`src/rtl/loader_pkg.sv`:
```
// Shared types and constants for the UART instruction-memory loader.
// Contents: loader FSM state enum, bytes per instruction word, default
// terminator word.
package loader_pkg;

  typedef enum logic [1:0] {
    S_COLLECT = 2'd0,
    S_WRITE   = 2'd1,
    S_DONE    = 2'd2
  } state_t;

  localparam int unsigned BYTES_PER_WORD = 4;
  localparam logic [31:0] END_WORD_DEF   = 32'hFFFF_FFFF;

endpackage

```
`src/rtl/uart_word_assembler.sv`:
```
// Little-endian byte-to-word assembler. Collects four received bytes into a
// 32-bit word; a break (or, with LOADER_TIMEOUT_EN defined, an inter-byte
// timeout) discards the partial word.
// Ports:
//   clk, resetn        clock, synchronous active-low reset
//   en                 accept bytes/breaks (low once loading is finished)
//   rx_valid, rx_data  received byte strobe and data
//   rx_break           abort the partial word; wins over a same-cycle byte
//   word, word_valid   completed word, valid in the cycle of its last byte
//   timeout            one-cycle pulse when a partial word times out
module uart_word_assembler import loader_pkg::*; #(
  parameter int unsigned TIMEOUT_CYC = 500000
) (
  input  logic        clk,
  input  logic        resetn,
  input  logic        en,
  input  logic        rx_valid,
  input  logic [7:0]  rx_data,
  input  logic        rx_break,
  output logic [31:0] word,
  output logic        word_valid,
  output logic        timeout
);

  logic [1:0]  byte_cnt;
  logic [23:0] asm_q;   // bytes 0..2; byte 3 is taken straight from rx_data
  logic        take;

  assign take       = en && rx_valid && !rx_break;
  assign word_valid = take && (byte_cnt == 2'(BYTES_PER_WORD - 1));
  // Combinational completion lets the write strobe follow the last byte by one cycle.
  assign word       = {rx_data, asm_q};

`ifdef LOADER_TIMEOUT_EN
  localparam int unsigned TW = $clog2(TIMEOUT_CYC + 1);
  logic [TW-1:0] tmo_cnt;

  assign timeout = en && !rx_valid && !rx_break && (byte_cnt != 2'd0) &&
                   (tmo_cnt == TW'(TIMEOUT_CYC - 1));

  always_ff @(posedge clk) begin
    if (!resetn || byte_cnt == 2'd0 || rx_valid || timeout) tmo_cnt <= '0;
    else                                                    tmo_cnt <= tmo_cnt + 1'b1;
  end
`else
  assign timeout = 1'b0;
`endif

  always_ff @(posedge clk) begin
    if (!resetn) begin
      byte_cnt <= 2'd0;
      asm_q    <= '0;
    end else if ((en && rx_break) || timeout) begin
      byte_cnt <= 2'd0;
    end else if (take) begin
      case (byte_cnt)
        2'd0:    asm_q[7:0]   <= rx_data;
        2'd1:    asm_q[15:8]  <= rx_data;
        2'd2:    asm_q[23:16] <= rx_data;
        default: ;
      endcase
      byte_cnt <= byte_cnt + 2'd1;
    end
  end

endmodule

```
`src/rtl/uart_imem_loader.sv`:
```
// UART boot loader: writes received little-endian 32-bit words to
// instruction memory at incrementing addresses and holds the core in reset
// until a terminator word arrives. Optional inter-byte timeout is built when
// LOADER_TIMEOUT_EN is defined.
// Ports:
//   clk, resetn                       clock, synchronous active-low reset
//   rx_valid, rx_data, rx_break       UART receiver interface
//   imem_we, imem_addr, imem_wdata    instruction memory write port
//   write_done, cpu_rst               loading finished / core reset
//   word_count                        words written so far
//   overflow, timeout_err             sticky error flags
module uart_imem_loader import loader_pkg::*; #(
  parameter int unsigned ADDR_W      = 8,
  parameter logic [31:0] END_WORD    = END_WORD_DEF,
  parameter int unsigned TIMEOUT_CYC = 500000
) (
  input  logic              clk,
  input  logic              resetn,
  input  logic              rx_valid,
  input  logic [7:0]        rx_data,
  input  logic              rx_break,
  output logic              imem_we,
  output logic [ADDR_W-1:0] imem_addr,
  output logic [31:0]       imem_wdata,
  output logic              write_done,
  output logic              cpu_rst,
  output logic [ADDR_W:0]   word_count,
  output logic              overflow,
  output logic              timeout_err
);

  localparam logic [ADDR_W:0] DEPTH = {1'b1, {ADDR_W{1'b0}}};

  state_t            state, state_n;
  logic [ADDR_W-1:0] word_addr;
  logic [31:0]       word;
  logic              word_valid, tmo, ovf_hit;

  uart_word_assembler #(.TIMEOUT_CYC(TIMEOUT_CYC)) u_asm (
    .clk        (clk),
    .resetn     (resetn),
    .en         (state != S_DONE),
    .rx_valid   (rx_valid),
    .rx_data    (rx_data),
    .rx_break   (rx_break),
    .word       (word),
    .word_valid (word_valid),
    .timeout    (tmo)
  );

  always_ff @(posedge clk) begin
    if (!resetn) state <= S_COLLECT;
    else         state <= state_n;
  end

  always_comb begin
    state_n = state;
    ovf_hit = 1'b0;
    case (state)
      S_COLLECT: if (word_valid) begin
        if (word == END_WORD)          state_n = S_DONE;
        else if (word_count == DEPTH) begin
          ovf_hit = 1'b1;
          state_n = S_DONE;
        end else                       state_n = S_WRITE;
      end
      S_WRITE: state_n = S_COLLECT;
      S_DONE:  state_n = S_DONE;
      default: state_n = S_COLLECT;
    endcase
  end

  // Outputs are registered from the next state so they line up with it.
  always_ff @(posedge clk) begin
    if (!resetn) begin
      word_addr  <= '0;
      word_count <= '0;
      imem_we    <= 1'b0;
      imem_addr  <= '0;
      imem_wdata <= '0;
      write_done <= 1'b0;
      cpu_rst    <= 1'b1;
      overflow   <= 1'b0;
    end else begin
      imem_we    <= (state_n == S_WRITE);
      write_done <= (state_n == S_DONE);
      cpu_rst    <= (state_n != S_DONE);
      if (state_n == S_WRITE) begin
        imem_addr  <= word_addr;
        imem_wdata <= word;
      end
      if (state == S_WRITE) begin
        word_addr  <= word_addr + 1'b1;
        word_count <= word_count + 1'b1;
      end
      if (ovf_hit) overflow <= 1'b1;
    end
  end

`ifdef LOADER_TIMEOUT_EN
  always_ff @(posedge clk) begin
    if (!resetn)  timeout_err <= 1'b0;
    else if (tmo) timeout_err <= 1'b1;
  end
`else
  assign timeout_err = 1'b0;
`endif

endmodule
```
`config.mk`:
```
export PLATFORM = ihp-sg13g2
export DESIGN_NAME = uart_imem_loader
export DESIGN_NICKNAME = d
export VERILOG_FILES = /design/src/rtl/loader_pkg.sv /design/src/rtl/uart_word_assembler.sv /design/src/rtl/uart_imem_loader.sv
export SDC_FILE = /design/constraint.sdc
export NUM_CORES = 1
export LEC_CHECK = 0
export BUFFER_PORTS_ARGS = -buffer_cell sg13g2_buf_2
export CAP_MARGIN = 20
export CORE_ASPECT_RATIO = 1.4
export CORE_MARGIN = 18
export CORE_UTILIZATION = 55
export CTS_CLUSTER_DIAMETER = 100
export DETAILED_ROUTE_END_ITERATION = 10
export PLACE_DENSITY_LB_ADDON = 0.25
export SLEW_MARGIN = 20
export SYNTH_ARGS = -nofsm -noshare
export SYNTH_HDL_FRONTEND = slang
export SYNTH_HIERARCHICAL = 1
export SYNTH_SLANG_ARGS = --single-unit
```
`constraint.sdc`:
```
create_clock -name clk -period 3.7 [get_ports clk]
set_input_delay 0.185 -clock clk [delete_from_list [all_inputs] [get_ports clk]]
set_output_delay 0.185 -clock clk [all_outputs]
set_load 0.1 [all_outputs]
```
==> out/metrics.yaml, run 1 <==
dp_hpwl_um: 9834
cts_tree: "built"
globalplace.congestion: 0.4960
dpl_worst_slack_ns: 1.775
hold_class: "input pin to flip-flop"
drt-total-wl_um: 12460
antenna_found_initial: 0
area_delta_synth_final_pct: 22.56
drv_fanout: 1
worstHoldStart: "rx_valid"
worstSetupPathType: "flip-flop to flip-flop"
violations: "max-fanout violations"
post_cts_resized: 0
port_buffers: 64
crit_top_cell: "buf_1"
finalMaxSlewViolations: 0
p_per_area_nw_per_um2: 236.9
ant_nets: 0
reg2reg_depth: 7
max_freq_ghz: 0.5277
ios: 66
ir_worst_vdd_mv: 1.954
grt_setup_unrepaired: "no"
worstPathRequired_ns: 3.88
min_period_over_period: 0.5122
grt_pass1_vias: 3137
totalNegativeSetupSlack_ns: 0
antenna_cells: 0
vias_per_cell: 5.218
max_stage_delay_ns: 0.44
cts_root_buf: "buf_8"
htree_levels: 4
post-cts-setup-buffer-count: 0
drt_iter0_markers: 153
drive_gt1_frac: 0.1607
startpoint_type: "flip-flop"
rr_startpoint: "state[0]"
yosys_warnings: 4
end_kind: "flip-flop"
initial_utilization: 0.5580
cts-buffers-inserted: 17
worst-r2r-setup-slack_ns: 1.80
wl_per_cell_um: 22.24
fp.dieW_um: 137.1
nets: 565
cts_buffer_depth: 2
cts_sinks: 87
vias: 2922
crit_path_top_delay_cell: "nand4_1"
cp_top_family: "simple AND/OR/NAND/NOR gates"
crit_buf_inv: 2
relSlewSlack: 0.8121
layout.core_utilization: 0.6839
hold_end: "u_asm/byte_cnt[0]"
hold_viol_final: 0
max_cap_viol_count: 0
ctsHoldBuffers: 0
setup_ws_ns: 1.805
core_um2: 14100
grt_start_max_net_pins: 17
grt-ovfl-total: 0
dr.pass1.iters: 4
skew_ns: 0.004770
die_y_um: 177.5
grt_pass1_wl_um: 20480
clk_pin_slew_worst_paths_ns: 0.03
path_max_fanout: 8
synthesis.area_um2: 7867
period_minus_slack_ns: 1.895
crit_chain: "nand2b_1 > nand3b_1 > nor3_1 > nand4_1 > buf_1 > buf_1 > mux2_1"
worstSkewPairLatency_ns: 0.30
r2r-end: "imem_wdata[30]"
die_area_um2: 24330
n_fill_cell: 676
synth.avg_cell_area_um2: 20.12
drcViolationCount: 0
netlist_instances: 391
final-setup-viol-count: 0
tightest_slew_ns: 0.4711
status: "finished, violations left"
hold_path_depth: 3
num_rows: 37
power.leakage_nw: 337.5
taps: 0
crit_arrival_ns: 2.07
grtUsageTotal: 0.07618
cp-startpoint: "state[0]"
==> layout by cell type (no fill, tap or decap), types with 3 or more instances in the layout <==
cell and instances:
and4_1 4, buf_1 25, nand4_1 12, dfrbpq_1 87, xor2_1 10, buf_16 16
nor4_2 3, a21oi_1 4, and2_1 113, nand2_1 7, tiehi 87, nand3_1 3
xnor2_1 7, buf_2 64, mux2_1 63, inv_1 14, nor2_1 23
==> worst register-to-register path, stage delays in order, from the launching register on <==
cell      delay, ns
dfrbpq_1       0.20
nand2b_1       0.11
nand3b_1       0.21
nor3_1         0.17
nand4_1        0.44
buf_1          0.27
buf_1          0.20
mux2_1         0.17
==> layer usage <==
| metal | wire length (um) | global-route usage | vias up | part of all wire |
|---|---|---|---|---|
| Metal2 | 7261 | 0.2168 | 1273 | 0.58 |
| Metal5 | 4 | 0 | - | 0.00032 |
| Metal1 | - | - | 1603 | - |
| Metal4 | 350 | 0.001370 | 2 | 0.028 |
| Metal3 | 4840 | 0.1033 | 44 | 0.39 |
==> worst max path at each step <==
| stage | end | cells past startpoint |
|---|---|---|
| global placement | imem_wdata[2] | 7 |
| floorplan | imem_addr[0] | 7 |
| detailed placement | imem_wdata[30] | 7 |
| finish | imem_wdata[30] | 7 |
| CTS | imem_wdata[30] | 7 |
| global route | imem_wdata[30] | 7 |
==> sequential cells by signal, summed over array words and instances (netlist names) <==
name	count
u_asm/byte_cnt	2
imem_wdata	32
cpu_rst	1
word_count	9
imem_addr	8
u_asm/asm_q	24
overflow	1
state	2
word_addr	8
==> power by group <==
| group | total, mW | internal, mW | switching, mW |
|---|---|---|---|
| clock | 0.943 | 0.654 | 0.289 |
| sequential | 1.29 | 1.28 | 0.00376 |
| combinational | 0.0559 | 0.0187 | 0.0372 |
| total | 2.28 | 1.95 | 0.330 |
==> through the flow <==
| step | hold slack (ns) | std cells | instance area (um^2) | power [mW] |
|---|---|---|---|---|
| floorplan | 0.2975 | 476 | 8484 | 1.337 |
| global placement | 0.2959 | 534 | 8843 | 1.349 |
| detailed placement | 0.3051 | 534 | 8843 | 1.351 |
| CTS | 0.09308 | 560 | 9642 | 2.298 |
| global route | 0.07760 | 560 | 9642 | 2.344 |
| finish | 0.1123 | 560 | 9642 | 2.284 |
==> layout make-up <==
| cell class | instances | area [um^2] | area share |
|---|---|---|---|
| Clock buffer | 17 | 749.3 | 0.07772 |
| Sequential cell | 87 | 4262 | 0.4420 |
| Clock inverter | 9 | 48.99 | 0.005081 |
| Timing Repair Buffer | 89 | 762.0 | 0.07904 |
| Tie cell | 88 | 638.7 | 0.06624 |
| Multi-Input combinational cell | 265 | 3153 | 0.3271 |
| Inverter | 5 | 27.22 | 0.002823 |
(Power assumes the default switching activity.)
==> run 2: changes to the inputs <==
--- a/config.mk
+++ b/config.mk
@@ -9,7 +9,7 @@
 export CAP_MARGIN = 20
 export CORE_ASPECT_RATIO = 1.4
 export CORE_MARGIN = 18
-export CORE_UTILIZATION = 55
+export CORE_UTILIZATION = 52
 export CTS_CLUSTER_DIAMETER = 100
 export DETAILED_ROUTE_END_ITERATION = 10
 export PLACE_DENSITY_LB_ADDON = 0.25
==> constraint.sdc (replaced) <==
create_clock -name clk -period 1.7 [get_ports clk]
set_input_delay 0.085 -clock clk [delete_from_list [all_inputs] [get_ports clk]]
set_output_delay 0.085 -clock clk [all_outputs]
set_load 0.1 [all_outputs]
==> run 2 against run 1 <==
Against the previous run:
- the flow still finishes with violations (max-fanout violations)
- register-to-register slack worse by 1.6 ns
- sequential share of layout area down 0.22 points
- non-clock buffer count up 6
- cell area up 0.49%
- flip-flop and latch count unchanged
- highest routed layer is now Metal4
- maximum frequency up 25%
==> out/metrics.yaml, run 2 (synthesis results as in run 1) <==
clk_pin_slew_worst_paths_ns: 0.03
max_stage_delay_ns: 0.21
totalNegativeSetupSlack_ns: 0
relSlewSlack: 0.8475
ant_nets: 0
gr-usage-metal4: 0.002533
dr.pass1.iters: 4
finalMaxSlewViolations: 0
final_cell_mix: "113 x and2_1, 87 x dfrbpq_1, 87 x tiehi"
core_um2: 14890
startpoint_type: "flip-flop"
worstSkewPairLatency_ns: 0.30
grt_use_metal2: 0.2054
crit_arrival_ns: 1.70
cts_tree: "built"
grt_pass1_wl_um: 20250
end_kind: "flip-flop"
cts_sinks: 87
die_y_um: 181.5
power_frac_clock: 0.414
cts-buffers-inserted: 17
grt_start_max_net_pins: 17
hold_class: "input pin to flip-flop"
worstPathRequired_ns: 1.88
period_minus_slack_ns: 1.518
p_per_area_nw_per_um2: 514.4
grt-ovfl-total: 0
drv_fanout: 1
seq_power_share: 0.561
skew_ns: 0.01092
combPwrFrac: 0.025
p_int_mw: 4.254
crit_chain: "nand2b_1 > nand3b_1 > nor3_1 > nand4_1 > buf_2 > buf_1 > mux2_1"
dp.cells: 539
status: "finished, violations left"
path_max_fanout: 8
drcViolationCount: 0
cts_root_buf: "buf_8"
max_freq_ghz: 0.6590
drive_gt1_frac: 0.1625
vias: 2897
hold-worst-slack_ns: 0.03993
max_cap_viol_count: 0
ir_worst_vdd_mv: 5.463
grt_pass1_vias: 3103
grt.busiest_layer: "Metal2"
drt_iter0_markers: 110
initial_utilization: 0.5283
reg_top3: "imem_wdata (32), u_asm/asm_q (24), word_count (9)"
taps: 0
worstSetupPathType: "flip-flop to flip-flop"
area_delta_synth_final_pct: 23.16
final-setup-viol-count: 0
n_fill_cell: 756
largest_reg_flops: 32
wl_per_cell_um: 22.57
ios: 66
grt_setup_unrepaired: "no"
regMostFlops: "imem_wdata"
cp_top_family: "simple AND/OR/NAND/NOR gates"
vias_per_cell: 5.118
hold_viol_final: 0
p_total_mw: 4.984
crit_path_top_delay_cell: "dfrbpq_1"
fp.dieW_um: 140.0
htree_levels: 4
drt-total-wl_um: 12780
grt.metal3_usage: 0.09655
tightest_slew_ns: 0.3824
cts_buffer_depth: 2
power.leakage_nw: 381.4
p_sw_frac: 0.1464
antenna_cells: 0
violations: "max-fanout violations"
die_area_um2: 25410
antenna_found_initial: 0
dp_hpwl_um: 9983
globalplace.congestion: 0.4850
nets: 571
mostFrequentLayoutCell: "and2_1"
min_period_over_period: 0.8927
grtUsageTotal: 0.07282
crit_buf_inv: 2
switching_power_uw: 729.9
num_rows: 38
port_buffers: 64
fin_cells: 566
==> run 2: power groups by stage <==
stage                     Sequential, mW  Combinational, mW  Clock (mW)
final                               2.80              0.125        2.06
after global routing                2.80              0.142        2.18
after CTS                           2.80              0.122        2.09
after detailed placement            2.82              0.121           0
after global placement              2.82              0.120           0
after floorplan                     2.82             0.0904           0
==> run 2: what timing repair did <==
item,CTS,global route
setup buffers,0,1
gates resized for setup,0,0
hold buffers,0,0
setup endpoints to repair,0,7
==> run 2: layout make-up <==
| type | instances | area (um^2) | area share |
|---|---|---|---|
| inverter | 5 | 27.22 | 0.002809 |
| timing repair buffer | 95 | 809.2 | 0.08352 |
| sequential | 87 | 4262 | 0.4399 |
| tie | 88 | 638.7 | 0.06592 |
| clock buffer | 17 | 749.3 | 0.07734 |
| multi-input combinational | 265 | 3153 | 0.3255 |
| clock inverter | 9 | 48.99 | 0.005056 |
==> run 2: layer usage <==
| metal | wire [um] | up-vias |
|---|---|---|
| Metal5 | 0 | - |
| Metal4 | 245 | 0 |
| Metal3 | 4822 | 38 |
| Metal2 | 7707 | 1237 |
| Metal1 | - | 1622 |
==> run 2: worst register-to-register path, delay by kind of cell, from the launching register on <==
| family | cells | stage delay (ns) |
|---|---|---|
| flip-flops | 1 | 0.21 |
| multiplexers | 1 | 0.18 |
| buffers and inverters | 2 | 0.38 |
| AND/OR/NAND/NOR | 4 | 0.63 |
==> run 2: path summary, 6_finish.rpt <==
kind	startpoint	endpoint	slack, ns	cells after the start
setup / recovery	state[0]	imem_wdata[27]	0.18	7
hold / removal	rx_valid	u_asm/byte_cnt[0]	0.04	3
setup reg to reg	state[0]	imem_wdata[27]	0.18	7
hold reg to reg	overflow	overflow	0.29	2
==> run 2: through the flow <==
step | setup WS (ns) | utilization | cell area, um^2
after floorplan | 0.1253 | - | 8484
after global placement | 0.1988 | 0.5965 | 8883
after detailed placement | 0.1133 | 0.5965 | 8883
after CTS | 0.1119 | 0.6501 | 9682
after global routing | 0.03381 | 0.6506 | 9689
final | 0.1825 | 0.6506 | 9689
==> run 3: changes to the inputs <==
--- a/config.mk
+++ b/config.mk
@@ -7,12 +7,13 @@
 export LEC_CHECK = 0
 export BUFFER_PORTS_ARGS = -buffer_cell sg13g2_buf_2
 export CAP_MARGIN = 20
-export CORE_ASPECT_RATIO = 1.4
+export CORE_ASPECT_RATIO = 0.7
 export CORE_MARGIN = 18
 export CORE_UTILIZATION = 52
 export CTS_CLUSTER_DIAMETER = 100
 export DETAILED_ROUTE_END_ITERATION = 10
 export PLACE_DENSITY_LB_ADDON = 0.25
+export RECOVER_POWER = 50
 export SLEW_MARGIN = 20
 export SYNTH_ARGS = -nofsm -noshare
 export SYNTH_HDL_FRONTEND = slang
==> run 3 against run 2 <==
Against the previous run:
- the run still ends with max-fanout violations unresolved
- largest cell class unchanged
- clock power about the same
- register-to-register slack improved by 0.02 ns
- flip-flop and latch count unchanged
- critical path depth unchanged
- clock-buffer cell count unchanged
- first-iteration DRC count increased by 52%
- utilization increased by 1.5 points
- maximum frequency increased by 1.6%
- clock skew decreased by 0.0057 ns
- wire length increased by 4.5%
==> out/metrics.yaml, run 3 (synthesis results as in run 1) <==
worstSetupPathType: "flip-flop to flip-flop"
p_per_area_nw_per_um2: 521.0
worstPathRequired_ns: 1.87
drt-total-wl_um: 13350
grt-ovfl-total: 0
area_delta_synth_final_pct: 21.73
antenna_cells: 0
violations: "max-fanout violations"
grt_start_max_net_pins: 17
post_cts_resized: 0
dp_hpwl_um: 10410
dp.cells: 538
vias_per_cell: 5.103
cts_root_buf: "buf_8"
final-setup-viol-count: 0
status: "finished, violations left"
relSlewSlack: 0.8254
power.leakage_nw: 356.7
ctsHoldBuffers: 0
tightest_slew_ns: 0.4377
htree_levels: 4
path_max_fanout: 8
grt_pass1_vias: 3104
cts_sinks: 87
worstSkewPairLatency_ns: 0.29
wl_per_cell_um: 23.68
end_kind: "flip-flop"
placed_cell_area_um2: 8878
drt_iter0_markers: 167
die_area_um2: 25420
period_minus_slack_ns: 1.494
min_period_over_period: 0.8785
initial_utilization: 0.5468
fin_cells: 564
ios: 66
num_rows: 26
max_freq_ghz: 0.6696
startpoint_type: "flip-flop"
grtUsageTotal: 0.07367
fin_area_um2: 9576
globalplace.congestion: 0.5006
cts_tree: "built"
cts-buffers-inserted: 17
ant_nets: 0
fp.dieW_um: 183.0
drv_fanout: 1
largest_reg_flops: 32
hold_class: "input pin to flip-flop"
ir_worst_vdd_mv: 4.765
taps: 0
vias: 2878
post-cts-setup-buffer-count: 0
grt_pass1_wl_um: 21090
hold-worst-slack_ns: 0.03233
crit_arrival_ns: 1.66
antenna_found_initial: 0
hold_viol_final: 0
port_buffers: 64
cts_buffer_depth: 2
die_y_um: 138.9
totalNegativeSetupSlack_ns: 0
n_fill_cell: 701
nets: 569
reg_top3: "imem_wdata (32), u_asm/asm_q (24), word_count (9)"
grt_setup_unrepaired: "no"
core_um2: 14390
dr.pass1.iters: 4
drive_gt1_frac: 0.06915
drcViolationCount: 0
clk_pin_slew_worst_paths_ns: 0.03
p_total_mw: 4.990
final_cell_mix: "113 x and2_1, 87 x dfrbpq_1, 87 x tiehi"
finalMaxSlewViolations: 0
regMostFlops: "imem_wdata"
mostFrequentLayoutCell: "and2_1"
max_cap_viol_count: 0
skew_ns: 0.005254
run 3: changes by cell type in the layout (fill, tap and decap cells not counted), sizes merged:
cell	before	now
buf	112	110
run 3: power by group:
part           switching, mW  internal [mW]
Sequential           0.00859           2.79
Combinational         0.0842         0.0414
Clock                  0.644           1.42
Total                  0.737           4.25
run 3: critical path: stages, from the launching register on:
cell      delay (ns)
dfrbpq_1        0.20
nand2b_1        0.12
nand3b_1        0.21
nor3_1          0.18
nand4_1         0.12
buf_2           0.16
buf_1           0.20
mux2_1          0.19
run 3: layer usage:
metal	part of all wire	global-route usage	wire length [um]
Metal5	0	0	0
Metal3	0.46	0.1191	6104
Metal4	0.0080	0	107
Metal2	0.53	0.1828	7141
run 3: worst paths after layout:
| kind | from | to | slack (ns) | cells past startpoint |
|---|---|---|---|---|
| hold reg to reg | overflow | overflow | 0.29 | 2 |
| hold / removal | rx_break | u_asm/byte_cnt[0] | 0.03 | 3 |
| setup reg to reg | state[0] | imem_wdata[27] | 0.21 | 7 |
| setup / recovery | state[0] | imem_wdata[27] | 0.21 | 7 |
run 3: metrics by stage:
step | utilization | setup slack (ns)
after floorplan | - | 0.1253
after global placement | 0.6170 | 0.2461
after detailed placement | 0.6170 | 0.2156
after CTS | 0.6725 | 0.2051
after global routing | 0.6656 | 0.06088
final | 0.6656 | 0.2065
run 3: area by class of cell:
cell class | count | area, um^2 | share of cell area
Multi-Input combinational cell | 265 | 3150 | 0.3289
Timing Repair Buffer | 93 | 700.4 | 0.07313
Sequential cell | 87 | 4262 | 0.4451
Clock inverter | 9 | 48.99 | 0.005116
Clock buffer | 17 | 749.3 | 0.07825
Inverter | 5 | 27.22 | 0.002842
Tie cell | 88 | 638.7 | 0.06669
